This run uses the ASAP7 PDK with modified .lib files. The gates' delay, capacitance and power values were changed, so the results differ from those of the original ASAP7. The other PDK files (.lef, .gds, wire RC) are unchanged.

$ cat config.mk
export PLATFORM = asap7
export DESIGN_NAME = parking_gate_controller
export DESIGN_NICKNAME = d
export VERILOG_FILES = /design/src/rtl/parking_gate_controller.sv
export SDC_FILE = /design/constraint.sdc
export NUM_CORES = 1
export LEC_CHECK = 0
export ABC_AREA = 1
export BUFFER_PORTS_ARGS = -buffer_cell BUFx2_ASAP7_75t_R
export CORE_UTILIZATION = 41
export CORNER = TC
export CTS_CLUSTER_DIAMETER = 50
export CTS_CLUSTER_SIZE = 10
export DETAILED_ROUTE_END_ITERATION = 10
export HOLD_SLACK_MARGIN = 12.0
export SYNTH_ARGS = -nofsm -noshare
export SYNTH_HDL_FRONTEND = slang
export SYNTH_SLANG_ARGS = --single-unit
export TC_NLDM_LIB_FILES = /design/modified/asap7sc7p5t_AO_RVT_TT_nldm_211120.lib /design/modified/asap7sc7p5t_INVBUF_RVT_TT_nldm_220122.lib /design/modified/asap7sc7p5t_OA_RVT_TT_nldm_211120.lib /design/modified/asap7sc7p5t_SIMPLE_RVT_TT_nldm_211120.lib /design/modified/asap7sc7p5t_SEQ_RVT_TT_nldm_220123.lib
export TNS_END_PERCENT = 10
$ cat constraint.sdc
# times in ps, capacitances in fF
create_clock -name CLK -period 235 [get_ports CLK]
set_input_delay 35.25 -clock CLK [delete_from_list [all_inputs] [get_ports CLK]]
set_output_delay 35.25 -clock CLK [all_outputs]
set_load 2 [all_outputs]
$ cat src/rtl/parking_gate_controller.sv
// parking_gate_controller
//   Occupancy tracker and barrier sequencer for a single parking lot with an
//   entry barrier and an exit barrier. Each barrier has its own handshake
//   FSM. A request rising edge opens the barrier. The pass beam commits the
//   vehicle, which changes the count. If no vehicle breaks the beam within
//   GATE_TIMEOUT cycles, the barrier closes and the count is left unchanged.
//   RESERVED spots are available only to permit holders.
//
// Parameters
//   MAX_PARKING   lot capacity (1 .. 2**CNT_W-1)
//   CNT_W         width of the count outputs
//   RESERVED      spots held back for permit holders (0 .. MAX_PARKING)
//   GATE_TIMEOUT  cycles a barrier stays open without a pass (>= 2)
//
// Ports
//   CLK, RESET                rising-edge clock, async active-high reset
//   ENTRY_req / EXIT_req      vehicle on entry / exit loop (level)
//   ENTRY_permit              permit holder, sampled with ENTRY_req rise
//   ENTRY_pass / EXIT_pass    pass beam broken (level)
//   ENTRY_gate_open           entry barrier open command (registered)
//   EXIT_gate_open            exit barrier open command (registered)
//   ENTRY_denied              one-cycle pulse, entry refused for lack of room
//   TIMEOUT_err               one-cycle pulse, either barrier timed out
//   Parking_count             occupied spots
//   Available_spots           free spots; an open entry barrier counts as taken
//   FULL / EMPTY              Parking_count == MAX_PARKING / == 0
//
// Optional build macro
//   PARK_STATS_EN  adds Total_entries[15:0] (saturating count of entry
//                  commits) and Denied_count[7:0] (saturating count of
//                  ENTRY_denied pulses). Both are cleared only by RESET.

module parking_gate_controller #(
  parameter int MAX_PARKING  = 8,
  parameter int CNT_W        = 4,
  parameter int RESERVED     = 0,
  parameter int GATE_TIMEOUT = 16
) (
  input  logic             CLK,
  input  logic             RESET,
  input  logic             ENTRY_req,
  input  logic             ENTRY_permit,
  input  logic             ENTRY_pass,
  input  logic             EXIT_req,
  input  logic             EXIT_pass,
  output logic             ENTRY_gate_open,
  output logic             EXIT_gate_open,
  output logic             ENTRY_denied,
  output logic             TIMEOUT_err,
  output logic [CNT_W-1:0] Parking_count,
  output logic [CNT_W-1:0] Available_spots,
  output logic             FULL,
  output logic             EMPTY
`ifdef PARK_STATS_EN
  ,
  output logic [15:0]      Total_entries,
  output logic [7:0]       Denied_count
`endif
);

  localparam int TMR_W = (GATE_TIMEOUT > 2) ? $clog2(GATE_TIMEOUT) : 1;

  localparam logic [TMR_W-1:0] TMR_LAST = TMR_W'(GATE_TIMEOUT - 1);
  localparam logic [CNT_W-1:0] MAX_C    = CNT_W'(MAX_PARKING);
  localparam logic [CNT_W-1:0] LIM_PUB  = CNT_W'(MAX_PARKING - RESERVED);

  typedef enum logic [1:0] {
    G_IDLE = 2'd0,
    G_OPEN = 2'd1,
    G_PASS = 2'd2
  } gate_state_t;

  gate_state_t      entry_state, entry_state_nxt;
  gate_state_t      exit_state,  exit_state_nxt;
  logic [TMR_W-1:0] entry_timer, entry_timer_nxt;
  logic [TMR_W-1:0] exit_timer,  exit_timer_nxt;
  logic             entry_req_q, exit_req_q;
  logic             entry_rise,  exit_rise;
  logic             entry_room;
  logic             entry_commit, exit_commit;
  logic             entry_deny;
  logic             entry_tout, exit_tout;
  logic [CNT_W-1:0] count_r, count_nxt;
  logic [CNT_W:0]   avail_full;

  assign entry_rise = ENTRY_req & ~entry_req_q;
  assign exit_rise  = EXIT_req  & ~exit_req_q;

  // A non-permit vehicle must leave RESERVED spots free.
  assign entry_room = ENTRY_permit ? (count_r < MAX_C) : (count_r < LIM_PUB);

  // Entry barrier next-state
  always_comb begin
    entry_state_nxt = entry_state;
    entry_timer_nxt = '0;
    entry_commit    = 1'b0;
    entry_deny      = 1'b0;
    entry_tout      = 1'b0;
    case (entry_state)
      G_IDLE: begin
        if (entry_rise) begin
          if (entry_room) entry_state_nxt = G_OPEN;
          else            entry_deny      = 1'b1;
        end
      end
      G_OPEN: begin
        if (ENTRY_pass) begin
          entry_state_nxt = G_PASS;
          entry_commit    = 1'b1;
        end else if (entry_timer == TMR_LAST) begin
          entry_state_nxt = G_IDLE;
          entry_tout      = 1'b1;
        end else begin
          entry_timer_nxt = entry_timer + TMR_W'(1);
        end
      end
      G_PASS: begin
        if (!ENTRY_pass) entry_state_nxt = G_IDLE;
      end
      default: entry_state_nxt = G_IDLE;
    endcase
  end

  // Exit barrier next-state (always granted)
  always_comb begin
    exit_state_nxt = exit_state;
    exit_timer_nxt = '0;
    exit_commit    = 1'b0;
    exit_tout      = 1'b0;
    case (exit_state)
      G_IDLE: begin
        if (exit_rise) exit_state_nxt = G_OPEN;
      end
      G_OPEN: begin
        if (EXIT_pass) begin
          exit_state_nxt = G_PASS;
          exit_commit    = 1'b1;
        end else if (exit_timer == TMR_LAST) begin
          exit_state_nxt = G_IDLE;
          exit_tout      = 1'b1;
        end else begin
          exit_timer_nxt = exit_timer + TMR_W'(1);
        end
      end
      G_PASS: begin
        if (!EXIT_pass) exit_state_nxt = G_IDLE;
      end
      default: exit_state_nxt = G_IDLE;
    endcase
  end

  // Occupancy update. Simultaneous commits cancel. Both directions saturate.
  always_comb begin
    count_nxt = count_r;
    if (entry_commit && !exit_commit) begin
      if (count_r != MAX_C) count_nxt = count_r + CNT_W'(1);
    end else if (exit_commit && !entry_commit) begin
      if (count_r != '0) count_nxt = count_r - CNT_W'(1);
    end
  end

  // The gate_open flops load from the next state. They change on the same
  // edge as the state register, so they behave as a registered copy of
  // (state != G_IDLE) without an extra cycle of latency.
  always_ff @(posedge CLK or posedge RESET) begin
    if (RESET) begin
      entry_state     <= G_IDLE;
      exit_state      <= G_IDLE;
      entry_timer     <= '0;
      exit_timer      <= '0;
      entry_req_q     <= 1'b0;
      exit_req_q      <= 1'b0;
      ENTRY_gate_open <= 1'b0;
      EXIT_gate_open  <= 1'b0;
      ENTRY_denied    <= 1'b0;
      TIMEOUT_err     <= 1'b0;
      count_r         <= '0;
    end else begin
      entry_state     <= entry_state_nxt;
      exit_state      <= exit_state_nxt;
      entry_timer     <= entry_timer_nxt;
      exit_timer      <= exit_timer_nxt;
      entry_req_q     <= ENTRY_req;
      exit_req_q      <= EXIT_req;
      ENTRY_gate_open <= (entry_state_nxt != G_IDLE);
      EXIT_gate_open  <= (exit_state_nxt != G_IDLE);
      ENTRY_denied    <= entry_deny;
      TIMEOUT_err     <= entry_tout | exit_tout;
      count_r         <= count_nxt;
    end
  end

`ifdef PARK_STATS_EN
  always_ff @(posedge CLK or posedge RESET) begin
    if (RESET) begin
      Total_entries <= '0;
      Denied_count  <= '0;
    end else begin
      if (entry_commit && (Total_entries != '1))
        Total_entries <= Total_entries + 16'd1;
      if (entry_deny && (Denied_count != '1))
        Denied_count <= Denied_count + 8'd1;
    end
  end
`endif

  // An entry barrier that is open but not yet passed holds one spot. The
  // widened subtraction is clamped so the output never goes negative.
  assign avail_full = {1'b0, MAX_C} - {1'b0, count_r}
                    - {{CNT_W{1'b0}}, (entry_state == G_OPEN)};

  assign Available_spots = avail_full[CNT_W] ? '0 : avail_full[CNT_W-1:0];
  assign Parking_count   = count_r;
  assign FULL            = (count_r == MAX_C);
  assign EMPTY           = (count_r == '0);

endmodule

$ cat asap7_excerpts/config.mk
# From asap7/config.mk (excerpt)
# The design's config.mk overrides what is set with ?=.
export DONT_USE_CELLS          = *x1p*_ASAP7* *xp*_ASAP7*
export DONT_USE_CELLS          += SDF* ICG*
export MIN_ROUTING_LAYER       ?= M2
export MIN_CLK_ROUTING_LAYER   ?= M4
export MAX_ROUTING_LAYER       ?= M7
$ cat asap7_excerpts/tech.lef
# From asap7/lef/asap7_tech_1x_201209.lef (excerpt)
LAYER M1
  TYPE ROUTING ;
  DIRECTION VERTICAL ;
  PITCH 0.036 ;
  WIDTH 0.018 ;
END M1
LAYER M2
  TYPE ROUTING ;
  DIRECTION HORIZONTAL ;
  WIDTH 0.018 ;
  PITCH 0.045 0.036 ;
END M2
LAYER M3
  TYPE ROUTING ;
  DIRECTION VERTICAL ;
  PITCH 0.036 ;
  WIDTH 0.018 ;
END M3
LAYER M4
  TYPE ROUTING ;
  DIRECTION HORIZONTAL ;
  PITCH 0.048 ;
  WIDTH 0.024 ;
END M4
LAYER M5
  TYPE ROUTING ;
  DIRECTION VERTICAL ;
  PITCH 0.048 ;
  WIDTH 0.024 ;
END M5
LAYER M6
  TYPE ROUTING ;
  DIRECTION HORIZONTAL ;
  PITCH 0.064 ;
  WIDTH 0.032 ;
END M6
LAYER M7
  TYPE ROUTING ;
  DIRECTION VERTICAL ;
  PITCH 0.064 ;
  WIDTH 0.032 ;
  TYPE ROUTING ;
  DIRECTION VERTICAL ;
END M7
# From asap7/lef/asap7sc7p5t_28_R_1x_220121a.lef (excerpt)
SITE asap7sc7p5t
  CLASS CORE ;
  SIZE 0.054 BY 0.270 ;
END asap7sc7p5t
$ cat asap7_excerpts/setRC.tcl
# From asap7/setRC.tcl (excerpt)
# Resistance in kohm and capacitance in fF, per um of wire. Final timing uses extracted values instead.
set_layer_rc -layer M2 -resistance 4.62311E-02 -capacitance 1.84542E-01
set_layer_rc -layer M3 -resistance 3.63251E-02 -capacitance 1.53955E-01
set_layer_rc -layer M4 -resistance 2.03083E-02 -capacitance 1.89434E-01
set_layer_rc -layer M5 -resistance 1.93005E-02 -capacitance 1.71593E-01
set_layer_rc -layer M6 -resistance 1.18619E-02 -capacitance 1.76146E-01
set_layer_rc -layer M7 -resistance 1.25311E-02 -capacitance 1.47030E-01
set_wire_rc -signal -resistance 3.23151E-02 -capacitance 1.73323E-01
set_wire_rc -clock -resistance 5.13971E-02 -capacitance 1.44549E-01
$ cat asap7_excerpts/modified/cells.lib
/* modified .lib (not the original values) */
/* Excerpt of the modified library that the flow read. Cells: for some kinds of gate, the type with
   the most total area after synthesis of the first run. Some cells of the worst setup path after
   layout of the first run are included. Some of that path's arcs have their delay table, with only
   the index points near the path's slews and loads. Where several tables fit an arc's edges, the
   slowest sets its delay; tables that set no delay on this path are left out. Further tables are
   examples, with their first few index points only. Units and nominal conditions, the same in each
   file, are given once. Everything else is left out. */
/* /design/modified/asap7sc7p5t_AO_RVT_TT_nldm_211120.lib (modified) */
library (asap7sc7p5t_AO_RVT_TT_nldm_211120) {
  delay_model : table_lookup;
  capacitive_load_unit (1,ff);
  leakage_power_unit : "1pW";
  time_unit : "1ps";
  voltage_unit : "1V";
  nom_voltage : 0.7;
  lu_table_template (delay_template_7x7_x1) {
    variable_1 : input_net_transition;
    variable_2 : total_output_net_capacitance;
  }
  power_lut_template (power_template_7x7_x1) {
    variable_1 : input_transition_time;
    variable_2 : total_output_net_capacitance;
  }
  cell (AOI21x1_ASAP7_75t_R) {
    area : 0.11664;
    leakage_power () {
      value : 132.037;
    }
    pin (Y) {
      direction : output;
      function : "(!A1 * !B) + (!A2 * !B)";
      timing () {
        related_pin : "A1";
        timing_sense : negative_unate;
        timing_type : combinational;
        cell_rise (delay_template_7x7_x1) {
          index_1 ("5, 10, 20");
          index_2 ("0.36, 0.72");
          values ( \
            "4.85215, 5.75957", \
            "5.59279, 6.49159", \
            "6.69786, 7.77986" \
          );
        }
      }
      internal_power () {
        related_pin : "B";
        when : "(!A1 * !A2)";
        rise_power (power_template_7x7_x1) {
          index_1 ("5, 10, 20");
          index_2 ("0.36, 0.72");
          values ( \
            "0.202926, 0.206083", \
            "0.19833, 0.202257", \
            "0.19812, 0.198071" \
          );
        }
      }
    }
    pin (A1) {
      direction : input;
      capacitance : 0.878891;
      rise_capacitance : 0.868076;
      fall_capacitance : 0.878891;
    }
    pin (A2) {
      direction : input;
      capacitance : 0.760998;
      rise_capacitance : 0.760998;
      fall_capacitance : 0.760347;
    }
    pin (B) {
      direction : input;
      capacitance : 0.896152;
      rise_capacitance : 0.896152;
      fall_capacitance : 0.894596;
    }
  }
}
/* /design/modified/asap7sc7p5t_INVBUF_RVT_TT_nldm_220122.lib (modified) */
library (asap7sc7p5t_INVBUF_RVT_TT_nldm_211120) {
  lu_table_template (delay_template_7x7_x1) {
    variable_1 : input_net_transition;
    variable_2 : total_output_net_capacitance;
  }
  power_lut_template (power_template_7x7_x1) {
    variable_1 : input_transition_time;
    variable_2 : total_output_net_capacitance;
  }
  cell (BUFx6f_ASAP7_75t_R) {
    area : 0.1458;
    leakage_power () {
      value : 282.398;
    }
    pin (Y) {
      direction : output;
      function : "A";
      timing () {
        related_pin : "A";
        timing_sense : positive_unate;
        timing_type : combinational;
        cell_rise (delay_template_7x7_x1) {
          index_1 ("5, 10");
          index_2 ("2.88, 5.76");
          values ( \
            "14.6889, 17.1104", \
            "16.4199, 18.8364" \
          );
        }
      }
    }
    pin (A) {
      direction : input;
      capacitance : 1.27504;
      rise_capacitance : 1.27379;
      fall_capacitance : 1.27504;
    }
  }
  cell (INVx1_ASAP7_75t_R) {
    area : 0.04374;
    leakage_power () {
      value : 46.5545;
    }
    pin (Y) {
      direction : output;
      function : "!A";
      internal_power () {
        related_pin : "A";
        rise_power (power_template_7x7_x1) {
          index_1 ("5, 10, 20");
          index_2 ("0.72, 1.44");
          values ( \
            "0.110634, 0.113529", \
            "0.105776, 0.108507", \
            "0.104072, 0.105798" \
          );
        }
      }
    }
    pin (A) {
      direction : input;
      capacitance : 0.545537;
      rise_capacitance : 0.545537;
      fall_capacitance : 0.545289;
    }
  }
  cell (INVx2_ASAP7_75t_R) {
    area : 0.05832;
    pin (Y) {
      direction : output;
      function : "!A";
      timing () {
        related_pin : "A";
        timing_sense : negative_unate;
        timing_type : combinational;
        cell_fall (delay_template_7x7_x1) {
          index_1 ("20, 40");
          index_2 ("2.88, 5.76");
          values ( \
            "8.69486, 12.1315", \
            "11.574, 16.2351" \
          );
        }
      }
    }
    pin (A) {
      direction : input;
      capacitance : 1.04967;
      rise_capacitance : 1.04967;
      fall_capacitance : 1.04862;
    }
  }
}
/* /design/modified/asap7sc7p5t_OA_RVT_TT_nldm_211120.lib (modified) */
library (asap7sc7p5t_OA_RVT_TT_nldm_211120) {
  lu_table_template (delay_template_7x7_x1) {
    variable_1 : input_net_transition;
    variable_2 : total_output_net_capacitance;
  }
  cell (OA21x2_ASAP7_75t_R) {
    area : 0.10206;
    leakage_power () {
      value : 232.947;
    }
    pin (Y) {
      direction : output;
      function : "(A1 * B) + (A2 * B)";
      timing () {
        related_pin : "A2";
        timing_sense : positive_unate;
        timing_type : combinational;
        cell_rise (delay_template_7x7_x1) {
          index_1 ("10, 20, 40");
          index_2 ("1.44, 2.88");
          values ( \
            "16.9084, 19.7372", \
            "19.3128, 22.1675", \
            "23.4526, 26.3464" \
          );
        }
      }
      timing () {
        related_pin : "B";
        timing_sense : positive_unate;
        timing_type : combinational;
        when : "(A1 * !A2)";
        cell_rise (delay_template_7x7_x1) {
          index_1 ("5, 10");
          index_2 ("1.44, 2.88");
          values ( \
            "16.7805, 19.6123", \
            "17.6666, 20.4971" \
          );
        }
      }
    }
    pin (A1) {
      direction : input;
      capacitance : 0.587965;
      rise_capacitance : 0.579974;
      fall_capacitance : 0.587965;
    }
    pin (A2) {
      direction : input;
      capacitance : 0.619984;
      rise_capacitance : 0.618959;
      fall_capacitance : 0.619984;
    }
    pin (B) {
      direction : input;
      capacitance : 0.607013;
      rise_capacitance : 0.607013;
      fall_capacitance : 0.599018;
    }
  }
}
/* /design/modified/asap7sc7p5t_SIMPLE_RVT_TT_nldm_211120.lib (modified) */
library (asap7sc7p5t_SIMPLE_RVT_TT_nldm_211120) {
  lu_table_template (delay_template_7x7_x1) {
    variable_1 : input_net_transition;
    variable_2 : total_output_net_capacitance;
  }
  cell (AND3x1_ASAP7_75t_R) {
    area : 0.08748;
    leakage_power () {
      value : 110.836;
    }
    pin (Y) {
      direction : output;
      function : "(A * B * C)";
      timing () {
        related_pin : "A";
        timing_sense : positive_unate;
        timing_type : combinational;
        cell_rise (delay_template_7x7_x1) {
          index_1 ("5, 10, 20");
          index_2 ("0.72, 1.44, 2.88");
          values ( \
            "18.6177, 21.8328, 27.3311", \
            "19.7192, 22.9744, 28.4095", \
            "22.1553, 25.317, 30.8057" \
          );
        }
      }
    }
    pin (A) {
      direction : input;
      capacitance : 0.648731;
      rise_capacitance : 0.648012;
      fall_capacitance : 0.648731;
    }
    pin (B) {
      direction : input;
      capacitance : 0.608317;
      rise_capacitance : 0.608317;
      fall_capacitance : 0.595211;
    }
    pin (C) {
      direction : input;
      capacitance : 0.607519;
      rise_capacitance : 0.607519;
      fall_capacitance : 0.593205;
    }
  }
  cell (FAx1_ASAP7_75t_R) {
    area : 0.20412;
    leakage_power () {
      value : 161.264;
    }
    pin (CON) {
      direction : output;
      function : "(!A * !B) + (!A * !CI) + (!B * !CI)";
      timing () {
        related_pin : "A";
        timing_sense : negative_unate;
        timing_type : combinational;
        cell_rise (delay_template_7x7_x1) {
          index_1 ("5, 10");
          index_2 ("0.72, 1.44");
          values ( \
            "15.3491, 19.8518", \
            "16.6277, 21.1733" \
          );
        }
      }
    }
    pin (SN) {
      direction : output;
      function : "(A * B * !CI) + (A * !B * CI) + (!A * B * CI) + (!A * !B * !CI)";
    }
    pin (A) {
      direction : input;
      capacitance : 1.97312;
      rise_capacitance : 1.96915;
      fall_capacitance : 1.97312;
    }
    pin (B) {
      direction : input;
      capacitance : 2.15645;
      rise_capacitance : 2.15553;
      fall_capacitance : 2.15645;
    }
    pin (CI) {
      direction : input;
      capacitance : 1.61402;
      rise_capacitance : 1.61168;
      fall_capacitance : 1.61402;
    }
  }
  cell (NAND2x1_ASAP7_75t_R) {
    area : 0.08748;
    leakage_power () {
      value : 88.4984;
    }
    pin (Y) {
      direction : output;
      function : "(!A) + (!B)";
      timing () {
        related_pin : "B";
        timing_sense : negative_unate;
        timing_type : combinational;
        cell_rise (delay_template_7x7_x1) {
          index_1 ("20, 40");
          index_2 ("1.44, 2.88, 5.76");
          values ( \
            "15.1019, 20.3864, 30.7354", \
            "20.2611, 26.8976, 37.6346" \
          );
        }
      }
    }
    pin (A) {
      direction : input;
      capacitance : 0.831754;
      rise_capacitance : 0.831754;
      fall_capacitance : 0.801336;
    }
    pin (B) {
      direction : input;
      capacitance : 0.831878;
      rise_capacitance : 0.830628;
      fall_capacitance : 0.831878;
    }
  }
  cell (NAND2x2_ASAP7_75t_R) {
    area : 0.1458;
    pin (Y) {
      direction : output;
      function : "(!A) + (!B)";
      timing () {
        related_pin : "B";
        timing_sense : negative_unate;
        timing_type : combinational;
        cell_rise (delay_template_7x7_x1) {
          index_1 ("10, 20");
          index_2 ("1.44, 2.88, 5.76");
          values ( \
            "9.2655, 12.0111, 17.3002", \
            "12.1057, 15.2274, 20.5213" \
          );
        }
      }
    }
    pin (A) {
      direction : input;
      capacitance : 1.61452;
      rise_capacitance : 1.61452;
      fall_capacitance : 1.55193;
    }
    pin (B) {
      direction : input;
      capacitance : 1.7132;
      rise_capacitance : 1.71204;
      fall_capacitance : 1.7132;
    }
  }
  cell (NOR2x1_ASAP7_75t_R) {
    area : 0.08748;
    leakage_power () {
      value : 99.296;
    }
    pin (Y) {
      direction : output;
      function : "(!A * !B)";
      timing () {
        related_pin : "A";
        timing_sense : negative_unate;
        timing_type : combinational;
        cell_rise (delay_template_7x7_x1) {
          index_1 ("5, 10");
          index_2 ("0.72, 1.44, 2.88");
          values ( \
            "9.97086, 12.985, 18.923", \
            "11.5862, 14.6242, 20.593" \
          );
        }
      }
    }
    pin (A) {
      direction : input;
      capacitance : 0.851156;
      rise_capacitance : 0.819182;
      fall_capacitance : 0.851156;
    }
    pin (B) {
      direction : input;
      capacitance : 0.864603;
      rise_capacitance : 0.864603;
      fall_capacitance : 0.862503;
    }
  }
  cell (OR2x6_ASAP7_75t_R) {
    area : 0.17496;
    leakage_power () {
      value : 497.974;
    }
    pin (Y) {
      direction : output;
      function : "(A) + (B)";
      timing () {
        related_pin : "A";
        timing_sense : positive_unate;
        timing_type : combinational;
        cell_rise (delay_template_7x7_x1) {
          index_1 ("5, 10, 20");
          index_2 ("2.88, 5.76, 11.52");
          values ( \
            "19.4033, 22.1175, 26.7097", \
            "21.0703, 23.7795, 28.3636", \
            "24.6343, 27.3193, 31.864" \
          );
        }
      }
    }
    pin (A) {
      direction : input;
      capacitance : 0.782905;
      rise_capacitance : 0.782905;
      fall_capacitance : 0.782428;
    }
    pin (B) {
      direction : input;
      capacitance : 0.772248;
      rise_capacitance : 0.755208;
      fall_capacitance : 0.772248;
    }
  }
  cell (TIEHIx1_ASAP7_75t_R) {
    area : 0.04374;
    leakage_power () {
      value : 1.09604;
    }
    pin (H) {
      direction : output;
      function : "1";
    }
  }
  cell (XOR2x2_ASAP7_75t_R) {
    area : 0.16038;
    leakage_power () {
      value : 268.01;
    }
    pin (Y) {
      direction : output;
      function : "(A * !B) + (!A * B)";
      timing () {
        related_pin : "A";
        timing_sense : positive_unate;
        timing_type : combinational;
        when : "!B";
        cell_rise (delay_template_7x7_x1) {
          index_1 ("5, 10");
          index_2 ("1.44, 2.88, 5.76");
          values ( \
            "16.5741, 19.385, 24.2024", \
            "17.442, 20.251, 25.0683" \
          );
        }
      }
    }
    pin (A) {
      direction : input;
      capacitance : 0.755086;
      rise_capacitance : 0.688101;
      fall_capacitance : 0.755086;
    }
    pin (B) {
      direction : input;
      capacitance : 0.797065;
      rise_capacitance : 0.797065;
      fall_capacitance : 0.790756;
    }
  }
}
/* /design/modified/asap7sc7p5t_SEQ_RVT_TT_nldm_220123.lib (modified) */
library (asap7sc7p5t_SEQ_RVT_TT_nldm_220123) {
  lu_table_template (delay_template_7x7) {
    variable_1 : input_net_transition;
    variable_2 : total_output_net_capacitance;
  }
  power_lut_template (passive_power_template_7x1) {
    variable_1 : input_transition_time;
  }
  cell (DFFASRHQNx1_ASAP7_75t_R) {
    area : 0.37908;
    leakage_power () {
      value : 282.784;
    }
    pin (QN) {
      direction : output;
      function : "IQN";
      timing () {
        related_pin : "CLK";
        timing_sense : non_unate;
        timing_type : rising_edge;
        cell_fall (delay_template_7x7) {
          index_1 ("20, 40");
          index_2 ("1.44, 2.88, 5.76");
          values ( \
            "49.9414, 57.1219, 67.7328", \
            "54.4167, 61.5994, 72.2134" \
          );
        }
      }
    }
    pin (CLK) {
      direction : input;
      capacitance : 0.509189;
      rise_capacitance : 0.509189;
      fall_capacitance : 0.507206;
      internal_power () {
        when : "(!D * !RESETN * !SETN * !QN)";
        rise_power (passive_power_template_7x1) {
          index_1 ("5, 10, 20");
          values ( \
            "0.267014, 0.264108, 0.259228" \
          );
        }
      }
    }
    pin (D) {
      direction : input;
      capacitance : 0.617847;
      rise_capacitance : 0.617847;
      fall_capacitance : 0.614631;
    }
    pin (RESETN) {
      direction : input;
      capacitance : 0.813769;
      rise_capacitance : 0.813769;
      fall_capacitance : 0.811056;
    }
    pin (SETN) {
      direction : input;
      capacitance : 1.1874;
      rise_capacitance : 1.18496;
      fall_capacitance : 1.1874;
    }
    ff (IQN,IQNN) {
      clear : "!SETN";
      clocked_on : "CLK";
      next_state : "!D";
      preset : "!RESETN";
    }
  }
}
(results with the modified .lib)
* Word-level counts from Yosys, hierarchy flattened
Index checks and enable logic that the tools add are counted.
** Word-level totals
- Flip-flop bits (word level) :: 22
- Input bits :: 7
- Logic and storage cells :: 80
- Output and inout port bits :: 14
** Cells by class
- Reductions and logical operators :: 13
- Bitwise operators :: 5
- Equal/unequal tests :: 9
- Multiplexer cells :: 35
- Order comparisons :: 1
- Add/subtract/negate cells :: 6
** Operators by type and width (count)
- 4-bit two-way mux :: 11
- 2-bit two-way mux :: 9
- 1-bit two-way mux :: 13
- 4-bit by 1-bit adder with 4-bit output (second input constant) :: 3
- 4-bit == test (second input constant) :: 3
- 2-bit one-hot mux with 3 select lines :: 2
- 2-bit nonzero test :: 4
- 4-bit by 4-bit subtractor with 5-bit output (first input constant) :: 1
- 5-bit by 1-bit subtractor with 5-bit output :: 1
- 2-bit by 1-bit == test with 1-bit output (second input constant) :: 2
- 2-bit == test (second input constant) :: 2
- 2-bit logical NOT :: 2
- 4-bit logical NOT :: 1
- 4-bit < comparator (second input constant) :: 1
- 4-bit != test (second input constant) :: 1
- 4-bit nonzero test :: 1
- 4-bit by 1-bit subtractor with 4-bit output (second input constant) :: 1
- 3-bit AND reduction :: 1
- 1-bit AND :: 2
- 1-bit logical AND :: 2
- 1-bit logical NOT :: 2
- 2-bit by 1-bit != test with 1-bit output (second input constant) :: 1
- 1-bit NOT :: 2
- 1-bit bitwise OR :: 1

* Longest topological paths before layout
Gate-level depths: netlist of the first run.
- Depth in word-level cells :: 6
- Mapped depth :: 10
- Depth with buffers taken out :: 10

* Worst setup path after synthesis of the first run
No wires, ideal clock.
- Path type :: register to register
- From :: register exit_state[1]
- To :: register count_r[2], in the netlist Parking_count[2]
- Cell stages (with the launch flop) :: 10
- Data required time :: 220.4 ps
- Buffers on the path :: 0
- Setup time :: 14.6 ps
- Setup slack :: 49.1 ps
- Period minus slack after synthesis :: 185.9 ps
- Arrival :: 171.2 ps
- Cells stage by stage :: DFFASRHQNx1 AND2x2 AOI21x1 INVx1 FAx1 INVx1 NOR2x1 INVx1 AOI21x1 XOR2x2
** Between the ends
- Cells in the longest elaborated chain, start to end :: 6
- Elaborated cells on any way between the ends :: 10
- Those cells by class :: eq/ne: 2; mux: 2; reduce/logical: 6
** Ends and longest elaborated chain
- from (decl) :: RTL line 74 : gate_state_t exit_state, exit_state_nxt;
- from (signal assigned) :: RTL line 180 : exit_state <= exit_state_nxt;
- 2-bit by 1-bit == test with 1-bit output (*) :: RTL line 130 : case (exit_state)
- 1-bit two-way mux (*) :: RTL line 130
- 1-bit logical NOT :: RTL line 155 : if (entry_commit && !exit_commit) begin
- 1-bit logical AND :: RTL line 155
- 2-bit by 1-bit != test with 1-bit output (no line) / 2-bit nonzero test (equally long branches)
- 3-bit AND reduction (no line)
- to (signal assigned) :: RTL line 189 : count_r <= count_nxt;
- to (decl) :: RTL line 83 : logic [CNT_W-1:0] count_r, count_nxt;
Mark *: on every way between the ends. The rest lies on a longest branch, timed or not.
A chain may end at the register's enable or synchronous reset.

* Worst setup path after layout of the first run
- From :: register count_r[0], in the netlist Parking_count[0]
- To :: output port Available_spots[2]
** Between the ends
- Cells in the longest elaborated chain, start to end :: 3
** Ends and longest elaborated chain
- 4-bit by 4-bit subtractor with 5-bit output :: RTL line 209 : assign avail_full = {1'b0, MAX_C} - {1'b0, count_r}
- 5-bit by 1-bit subtractor with 5-bit output :: RTL line 210 : - {{CNT_W{1'b0}}, (entry_state == G_OPEN)};
- 4-bit two-way mux :: RTL line 212 : assign Available_spots = avail_full[CNT_W] ? '0 : avail_full[CNT_W-1:0];
- to (decl) :: RTL line 51 : output logic [CNT_W-1:0] Available_spots,
No other way between the ends.

* The excerpt's cells in the synthesized netlist of the first run
** Cells by type
- DFFASRHQNx1 :: count 22, area of all instances 8.340 sq um
- INVx1 :: count 33, area of all instances 1.443 sq um
- AOI21x1 :: count 8, area of all instances 0.933 sq um
- NAND2x1 :: count 10, area of all instances 0.875 sq um
- AND3x1 :: count 9, area of all instances 0.787 sq um
- NOR2x1 :: count 9, area of all instances 0.787 sq um
- OA21x2 :: count 6, area of all instances 0.612 sq um
- XOR2x2 :: count 3, area of all instances 0.481 sq um
- FAx1 :: count 1, area of all instances 0.204 sq um
- OR2x6 :: count 1, area of all instances 0.175 sq um
- BUFx6f :: count 1, area of all instances 0.146 sq um
- NAND2x2 :: count 1, area of all instances 0.146 sq um
- INVx2 :: count 1, area of all instances 0.058 sq um
- TIEHIx1 :: count 1, area of all instances 0.044 sq um
- types not in the excerpt (11) :: count 22, area of all instances 2.581 sq um
- total :: count 128, area of all instances 17.613 sq um

* Worst setup path after layout of the first run, arc by arc
Loads are pin plus wire capacitance. Wire resistance can move a delay away from a plain table lookup.
** Start of the path
- Path type :: register to output
- Launch clock arrival :: 48.5 ps
** Arc by arc
- DFFASRHQNx1 :: timing arc CLK->QN, edges rise->fall, input wire delay 0.0 ps, slew at the input 39.2 ps, output load 2.27 fF, cell delay 58.3 ps, output arrival 106.8 ps
- NAND2x1 :: timing arc B->Y, edges fall->rise, input wire delay 0.2 ps, slew at the input 27.2 ps, output load 2.73 fF, cell delay 22.0 ps, output arrival 129.0 ps
- INVx2 :: timing arc A->Y, edges rise->fall, input wire delay 0.2 ps, slew at the input 29.3 ps, output load 4.27 fF, cell delay 11.8 ps, output arrival 141.0 ps
- NAND2x2 :: timing arc B->Y, edges fall->rise, input wire delay 0.3 ps, slew at the input 14.7 ps, output load 1.42 fF, cell delay 10.5 ps, output arrival 151.9 ps
- OA21x2 :: timing arc A2->Y, edges rise->rise, input wire delay 0.1 ps, slew at the input 19.6 ps, output load 0.69 fF, cell delay 17.7 ps, output arrival 169.7 ps
- OA21x2 :: timing arc B->Y, edges rise->rise, input wire delay 0.1 ps, slew at the input 7.5 ps, output load 1.31 fF, cell delay 16.9 ps, output arrival 186.6 ps
- BUFx6f :: timing arc A->Y, edges rise->rise, input wire delay 0.1 ps, slew at the input 9.7 ps, output load 2.20 fF, cell delay 15.7 ps, output arrival 202.4 ps
** At the end point
- Arrival :: 202.7 ps
- Data required time :: 199.8 ps
- Setup slack :: -2.9 ps

(results with the modified .lib)
==> results of run 1 <==
-- per-layer routing --
layer  global-route usage  share of wire
M7                      0              0
M6                      0              0
M5                 0.0166          0.029
M4                 0.0170          0.061
M3                  0.105           0.53
M2                  0.101           0.38
-- cell families (layout without fill, tap and decap cells) --
| kind of cell | count (synthesis) | count (layout) | share of synthesized area |
|---|---|---|---|
| xor gates and xnor gates | 3 | 3 | 0.0273 |
| DFF | 22 | 22 | 0.474 |
| and+or+nand+nor | 43 | 43 | 0.244 |
| AOI/OAI and AO/OA | 21 | 21 | 0.139 |
| other | 1 | 22 | 0.00248 |
| adders and majority gates | 1 | 1 | 0.0116 |
| buffers and inverters | 37 | 70 | 0.102 |
-- per-stage QoR --
step                      cell area, um^2  power [mW]  instances
final                                22.6       0.451        228
after floorplan                      18.5       0.303        149
after CTS                            22.6       0.450        228
after global routing                 22.6       0.470        228
after global placement               21.0       0.354        212
after detailed placement             21.0       0.356        212
-- power by group through the flow --
stage | clock [mW] | sequential (mW) | combinational [mW]
6_report | 0.0526 | 0.135 | 0.263
3_5_place_dp | 0 | 0.140 | 0.217
2_1_floorplan | 0 | 0.136 | 0.167
4_1_cts | 0.0548 | 0.136 | 0.260
3_3_place_gp | 0 | 0.139 | 0.215
5_1_grt | 0.0564 | 0.137 | 0.277
-- flip-flops by register name (all words and copies together) (netlist names) --
signal           count
Parking_count        4
entry_timer          4
exit_timer           4
entry_state          2
exit_state           2
ENTRY_denied         1
ENTRY_gate_open      1
EXIT_gate_open       1
TIMEOUT_err          1
entry_req_q          1
exit_req_q           1
-- cells in the final DEF (no fill, tap or decap), drive strengths merged, types with 4 or more instances in the layout --
| cell type | Yosys | final |
|---|---|---|
| TIEHI | 1 | 22 |
| NAND2 | 11 | 11 |
| AND3 | 10 | 10 |
| NOR2 | 10 | 10 |
| OA21 | 6 | 6 |
| AOI21 | 8 | 8 |
| AND2 | 4 | 4 |
| INV | 35 | 36 |
| BUF | 2 | 34 |
| DFFASRHQN | 22 | 22 |
| NAND3 | 4 | 4 |
-- layout make-up --
type / count / area (um^2) / area share
timing repair buffer: 31 / 2.49 / 0.110
clock buffer: 3 / 0.219 / 0.00966
multi-input combinational: 68 / 7.61 / 0.336
clock inverter: 1 / 0.0583 / 0.00258
inverter: 35 / 1.60 / 0.0709
tap: 46 / 1.34 / 0.0593
tie: 22 / 0.962 / 0.0425
sequential: 22 / 8.34 / 0.369
-- final timing paths --
check,start,endpoint,depth (start not counted)
max reg2reg,entry_state[1]$_DFF_PP0_,Parking_count[2]$_DFFE_PP0P_,10
max in group asynchronous,RESET,Parking_count[0]$_DFFE_PP0P_,2
min in group CLK,EXIT_req,exit_req_q$_DFF_PP0_,3
min reg2reg,entry_timer[2]$_DFF_PP0_,entry_timer[2]$_DFF_PP0_,1
min,RESET,exit_timer[2]$_DFF_PP0_,2
max,Parking_count[0]$_DFFE_PP0P_,Available_spots[2],6
-- timing repair --
action / in CTS / in global routing
hold buffers: 6 / 0
pin swaps: 2 / 1
gates resized for setup: 8 / 1
hold endpoints to repair: 7 / 0
endpoints found under the setup margin: 4 / 5
setup buffers: 6 / 0
==> impl_metrics.ini, run 1 <==
[power_and_ir_drop]
p_seq_frac = 0.300
p_switching_mw = 0.190
peakVddDrop_mv = 7.25
leakage_nw = 13.9
p_per_area_mw_per_mm2 = 19900
sw_frac_of_total = 0.421
clkPwrFrac = 0.117
power.internal_mw = 0.261
comb_power_share = 0.583

[detailed_routing]
via_per_inst = 5.24
first_iter_violations = 12
wirelength_um = 280
drc = 0
wl_m2_um = 105
dr_wl_m4_um = 17
dr_wl_m3_um = 148
ant_nets = 0
dr_total_vias = 1194
firstDrtPassIters = 2
wl_per_cell_um = 1.23

[setup_path]
worst_path_most_repeated_cell = OA21x2
r2r_slack_ps = 23
cp-end-kind = output pin
crit_buf_inv = 2
crit_type = flop to output pin
crit_fanout = 3
arrival_ps = 203
cp_slowest_cell = DFFASRHQNx1
crit_family = flip-flops
cp.required_ps = 200
critPathLaunchType = flop
path_cells = NAND2x1, INVx2, NAND2x2, OA21x2, OA21x2, BUFx6f
critPathMaxStageDelay_ps = 58

[cts]
cts_root_buffer = BUFx2
cts.sinks = 22
clkTransAtPathRegs_ps = 41
cts_tree = done
clockBufferDepth = 2
clock_latency_ps = 49
numCtsBuffers = 3
cts_max_level = 1

[sta]
fin_crit_sh = 1.01
fmax_mhz = 4200
worst_slew_pin_slew_ps = 131
rsz0062_at_grt = true
hold_ws_ps = 16.3
period_needed_ps = 238
relSlewSlack = 0.589
layout_setup_ws_ps = -2.93
slew_viol_final = 0
clock-skew-final_ps = 4.87
timing_hold_violations_final = 0
fin_setup_tns_ps = -4.73
setup_violations = 3

[cells_and_area]
drive_gt1_frac = 0.324
nNetsFinal = 191
syn_to_final_growth_pct = 28.5
n_antenna_cell = 0
fin_util = 0.562
fillers = 235

[synthesis]
ys_seq_elements = 22
synth_top_area_share = 0.474
yosysWarningCount = 1
yosysMostFrequentCell = INVx1
synthCells = 128
netlist_area_um2 = 17.6
avgSynthCellArea_um2 = 0.138
synthFlopType = DFFASRHQNx1
synth_area_leaders = DFFASRHQNx1, INVx1, AOI21x1, NAND2x1, AND3x1
yosysTopAreaCell = DFFASRHQNx1
async_flop_share = 1.00
synthTopCellsByCount = INVx1, DFFASRHQNx1, NAND2x1
synth_cell_types = 25
ys_seq_area_frac = 0.474

[die]
die_x_um = 8.55
core_um2 = 40.2
io_pins = 21
row_count = 23
die_h_um = 8.55
start_util = 0.438
dieArea_um2 = 73.2

[status]
status = finished, violations left
violations = setup timing

[placement]
hpwlAfterDp_um = 213
place.port_buffers = 19
place.gp.congestion = 0.469
dp_slack_ps = 35.1

[flow_run]
cap_violations = 0

[grt]
grt_pass1_wl_um = 483
grt_usage = 0.0494
grt_max_degree = 23
overflow = 0
grt_pass1_vias = 1154

[hold_path]
hp-class = input pin to async pin
No activity file was read; power rests on OpenSTA's default activity.
==> run 2: changes to the inputs <==
PLACE_DENSITY = 0.6   (was unset)
clock period = 230 ps   (was 235 ps; I/O delays follow)
(results with the modified .lib)
==> impl_metrics.ini, run 2 (same netlist as run 1, synthesis figures left out) <==
[die]
die_x_um = 8.55
row_count = 23
dieArea_um2 = 73.2
core_um2 = 40.2
io_pins = 21
start_util = 0.438
die_h_um = 8.55

[cells_and_area]
nNetsFinal = 191
mostFrequentLayoutCell = INVx1
final_cell_mix = INVx1, BUFx2, DFFASRHQNx1, TIEHIx1
drive_gt1_frac = 0.326
syn_to_final_growth_pct = 29.1
n_antenna_cell = 0

[sta]
period_needed_ps = 240
fin_setup_tns_ps = -21.1
layout_setup_ws_ps = -9.79
clock-skew-final_ps = 4.12
relSlewSlack = 0.581
setup_violations = 3
timing_hold_violations_final = 0
worst_slew_pin_slew_ps = 134
slew_viol_final = 0
rsz0062_at_grt = true
fin_crit_sh = 1.04
fmax_mhz = 4170
hold_ws_ps = 16.7

[placement]
hpwlAfterDp_um = 206
place.gp.congestion = 0.468
place.port_buffers = 19

[grt]
grt_max_degree = 23
overflow = 0
grt_pass1_wl_um = 462
grt_usage = 0.0474
grt_pass1_vias = 1109

[setup_path]
rr_endpoint = Parking_count[2]$_DFFE_PP0P_
reg2regPathDepth = 10
arrival_ps = 205
crit_type = flop to output pin
critPathLaunchType = flop
path_cells = NAND2x1, BUFx3, NOR2x2, NOR2x1, OA21x2, BUFx6f
cp_slowest_cell = DFFASRHQNx1
crit_fanout = 3
r2r_slack_ps = 19
cp.required_ps = 196
r2r_start = entry_state[1]$_DFF_PP0_
critPathMaxStageDelay_ps = 58
cp-end-kind = output pin

[detailed_routing]
firstDrtPassIters = 2
dr_wl_m4_um = 20
drc = 0
ant_nets = 0
wl_m2_um = 100
first_iter_violations = 9
dr.max_layer_used = M5
dr_wl_m3_um = 133
wirelength_um = 262
dr_total_vias = 1123
wl_per_cell_um = 1.15
via_per_inst = 4.95

[cts]
cts_max_level = 1
clock_latency_ps = 47
numCtsBuffers = 3
cts_root_buffer = BUFx2
cts.sinks = 22
clockBufferDepth = 2
cts_tree = done
clkTransAtPathRegs_ps = 37

[power_and_ir_drop]
leakage_nw = 14.0
peakVddDrop_mv = 8.16
p_per_area_mw_per_mm2 = 20400

[status]
status = finished, violations left
violations = setup timing

[hold_path]
hp-class = input pin to async pin

[flow_run]
cap_violations = 0
## run 2: cell types whose count changed in the layout (fill, tap and decap cells not counted)
cell / delta
BUFx3: +2
NAND3x1: -1
INVx2: -1
BUFx2: -2
NAND3x2: +1
## run 2: cell type report
type / count / area, um^2
Tie cell: 22 / 0.962
Tap cell: 46 / 1.34
Timing Repair Buffer: 31 / 2.52
Fill cell: 238 / 17.5
Sequential cell: 22 / 8.34
Clock buffer: 3 / 0.219
Inverter: 35 / 1.60
Multi-Input combinational cell: 68 / 7.74
## run 2: layer usage
metal  global-route usage  vias up
M2                  0.101      597
M1                      -      470
M5                 0.0160        0
M4                 0.0186       16
M3                 0.0951       40
M7                      0        -
M6                      0        0
## run 2: through the flow
stage                     power, mW  std cells  utilization  setup slack (ps)  cell area (um^2)
after global placement        0.363        213        0.525              32.0              21.1
after floorplan               0.310        149            -              44.1              18.5
after detailed placement      0.364        213        0.525              30.8              21.1
after global routing          0.485        227        0.565             -19.9              22.7
final                         0.464        227        0.565             -9.79              22.7
after CTS                     0.454        227        0.558             -9.91              22.5
## run 2: timing repair
item / in CTS / in global routing
hold buffers: 6 / 0
endpoints found under the setup margin: 4 / 4
hold endpoints to repair: 7 / 0
setup buffers: 5 / 0
pin swaps: 1 / 1
gates resized for setup: 8 / 4
## run 2: worst max-delay path by stage
stage | startpoint | to | slack, ps
detailed placement | entry_state[1]$_DFF_PP0_ | Available_spots[0] | 31
finish | Parking_count[0]$_DFFE_PP0P_ | Available_spots[1] | -10
CTS | Parking_count[0]$_DFFE_PP0P_ | Available_spots[1] | -10
global placement | entry_state[1]$_DFF_PP0_ | Available_spots[0] | 32
global route | Parking_count[0]$_DFFE_PP0P_ | Available_spots[1] | -20
floorplan | exit_state[1]$_DFF_PP0_ | Parking_count[2]$_DFFE_PP0P_ | 44
## run 2: where the power goes
group | switching [mW] | internal, mW | leakage, nW
registers | 0.0245 | 0.115 | 3.37
logic | 0.136 | 0.139 | 10.5
clock network | 0.0337 | 0.0163 | 0.141
total | 0.194 | 0.270 | 14.0
## run 2: critical path, delay by kind of cell, from the launching register on
family	cells	cell delay, ps
flops	1	58
simple gates	3	43
buf+inv	2	37
compound gates	1	18
==> run 3: changes to the inputs <==
BUFFER_PORTS_ARGS = unset   (was -buffer_cell BUFx2_ASAP7_75t_R)
CTS_BUF_LIST = BUFx16f_ASAP7_75t_R   (was unset)
DONT_BUFFER_PORTS = 1   (was unset)
PLACE_DENSITY = 0.56   (was 0.6)
RECOVER_POWER = 100   (was unset)
(results with the modified .lib)
==> impl_metrics.ini, run 3 (same netlist as run 1, synthesis figures left out) <==
[detailed_routing]
wl_m2_um = 101
wl_per_cell_um = 1.30
dr_total_vias = 1069
dr_wl_m4_um = 18
ant_nets = 0
first_iter_violations = 9
via_per_inst = 5.24
drc = 0
wirelength_um = 265
firstDrtPassIters = 2
dr_wl_m3_um = 130

[grt]
grt_pass1_vias = 985
overflow = 0
grt_usage = 0.0478
grt_pass1_wl_um = 445
grt_max_degree = 23

[cells_and_area]
drive_gt1_frac = 0.177
syn_to_final_growth_pct = 19.5
mostFrequentLayoutCell = INVx1
n_antenna_cell = 0
multi_input_area_um2 = 7.30
fillers = 227
fin_util = 0.523
ff_latch_area_um2 = 8.34
nNetsFinal = 168
final_cell_mix = INVx1, DFFASRHQNx1, TIEHIx1
instances_no_fill = 204
final_cell_area_um2 = 21.1

[cts]
cts_tree = done
clock_latency_ps = 37
cts_resized = 0
clockBufferDepth = 2
numCtsBuffers = 3
cts_max_level = 1
clkTransAtPathRegs_ps = 10
cts_root_buffer = BUFx16f
cts.sinks = 22

[setup_path]
crit_buf_inv = 0
crit_type = flop to output pin
path_cells = AND2x2, NOR2x1, AO21x1, AND3x1
critPathMaxStageDelay_ps = 57
cp.required_ps = 196
cp-end-kind = output pin
crit_fanout = 7
critPathLaunchType = flop
reg2regPathDepth = 10
arrival_ps = 188
r2r_start = entry_state[1]$_DFF_PP0_
rr_endpoint = Parking_count[2]$_DFFE_PP0P_
crit_family = simple AND/OR/NAND/NOR gates
r2r_slack_ps = 17
cp_slowest_cell = DFFASRHQNx1

[sta]
layout_setup_ws_ps = 7.14
worst_slew_pin_slew_ps = 136
setup_violations = 0
clock-skew-final_ps = 1.63
timing_hold_violations_final = 0
fmax_mhz = 4490
fin_setup_tns_ps = 0
relSlewSlack = 0.575
period_needed_ps = 223
slew_viol_final = 0
rsz0062_at_grt = false
fin_crit_sh = 0.969

[placement]
hpwlAfterDp_um = 207
dp_cells = 194
place.port_buffers = 0
place.gp.congestion = 0.463
dp_slack_ps = 33.0
place_area_um2 = 19.7

[power_and_ir_drop]
p_seq_frac = 0.294
peakVddDrop_mv = 8.30
p_switching_mw = 0.178
leakage_nw = 12.5
sw_frac_of_total = 0.378
clkPwrFrac = 0.319
p_per_area_mw_per_mm2 = 22400
power.internal_mw = 0.294
comb_power_share = 0.388

[die]
core_um2 = 40.2
die_h_um = 8.55
dieArea_um2 = 73.2
start_util = 0.438
row_count = 23
io_pins = 21
die_x_um = 8.55

[hold_path]
holdPathEnd = Parking_count[1]$_DFFE_PP0P_
hold_path_startpoint = ENTRY_pass
hp-class = input pin to flop
whs_path_depth = 3

[status]
status = finished clean

[flow_run]
cap_violations = 0
==> run 3: worst max path at each step <==
stage,from,to,slack (ps),cells past startpoint
2_1_floorplan,exit_state[1]$_DFF_PP0_,Parking_count[2]$_DFFE_PP0P_,44,9
3_3_place_gp,entry_state[1]$_DFF_PP0_,Parking_count[2]$_DFFE_PP0P_,36,9
3_5_place_dp,entry_state[1]$_DFF_PP0_,Parking_count[2]$_DFFE_PP0P_,33,9
4_1_cts,entry_state[1]$_DFF_PP0_,Available_spots[0],4,4
5_1_grt,entry_state[1]$_DFF_PP0_,Available_spots[0],2,4
6_report,entry_state[1]$_DFF_PP0_,Available_spots[0],7,4
==> run 3: metal layers <==
metal,global-route usage,up-vias,share of wire
M1,-,425,-
M2,0.0970,579,0.38
M3,0.0918,47,0.49
M4,0.0225,18,0.068
M5,0.0241,0,0.053
M6,0,0,0
M7,0,-,0
==> run 3: timing repair <==
item,in CTS,in global routing
setup buffers,0,1
hold buffers,6,0
endpoints found under the setup margin,0,1
endpoints found under the hold margin,8,0
==> run 3: area by class of cell <==
cell class              instances  share of cell area
inverters                      35              0.0741
tie cells                      22              0.0457
clock buffers                   3              0.0457
multi-input cells              68               0.347
repair buffers                  8              0.0277
well taps                      46              0.0637
flip-flops and latches         22               0.396
==> run 3: worst register-to-register path: stages (launching register included) <==
cell,delay (ps)
DFFASRHQNx1,57
BUFx2,29
NAND3x1,19
AOI21x1,13
INVx1,10
FAx1,17
INVx1,9
NOR2x1,11
INVx1,6
AOI21x1,5
XOR2x2,23
==> run 3: per-stage QoR <==
step	hold slack [ps]	power [mW]
3_3_place_gp	26.4	0.321
4_1_cts	14.0	0.477
3_5_place_dp	26.4	0.323
5_1_grt	14.0	0.493
2_1_floorplan	26.3	0.310
6_report	14.5	0.473
==> run 3: power groups by stage <==
stage,logic (mW),clock network [mW],registers [mW]
final,0.183,0.151,0.139
after global routing,0.195,0.158,0.140
after CTS,0.185,0.152,0.140
after detailed placement,0.182,0,0.142
after global placement,0.180,0,0.141
after floorplan,0.170,0,0.139
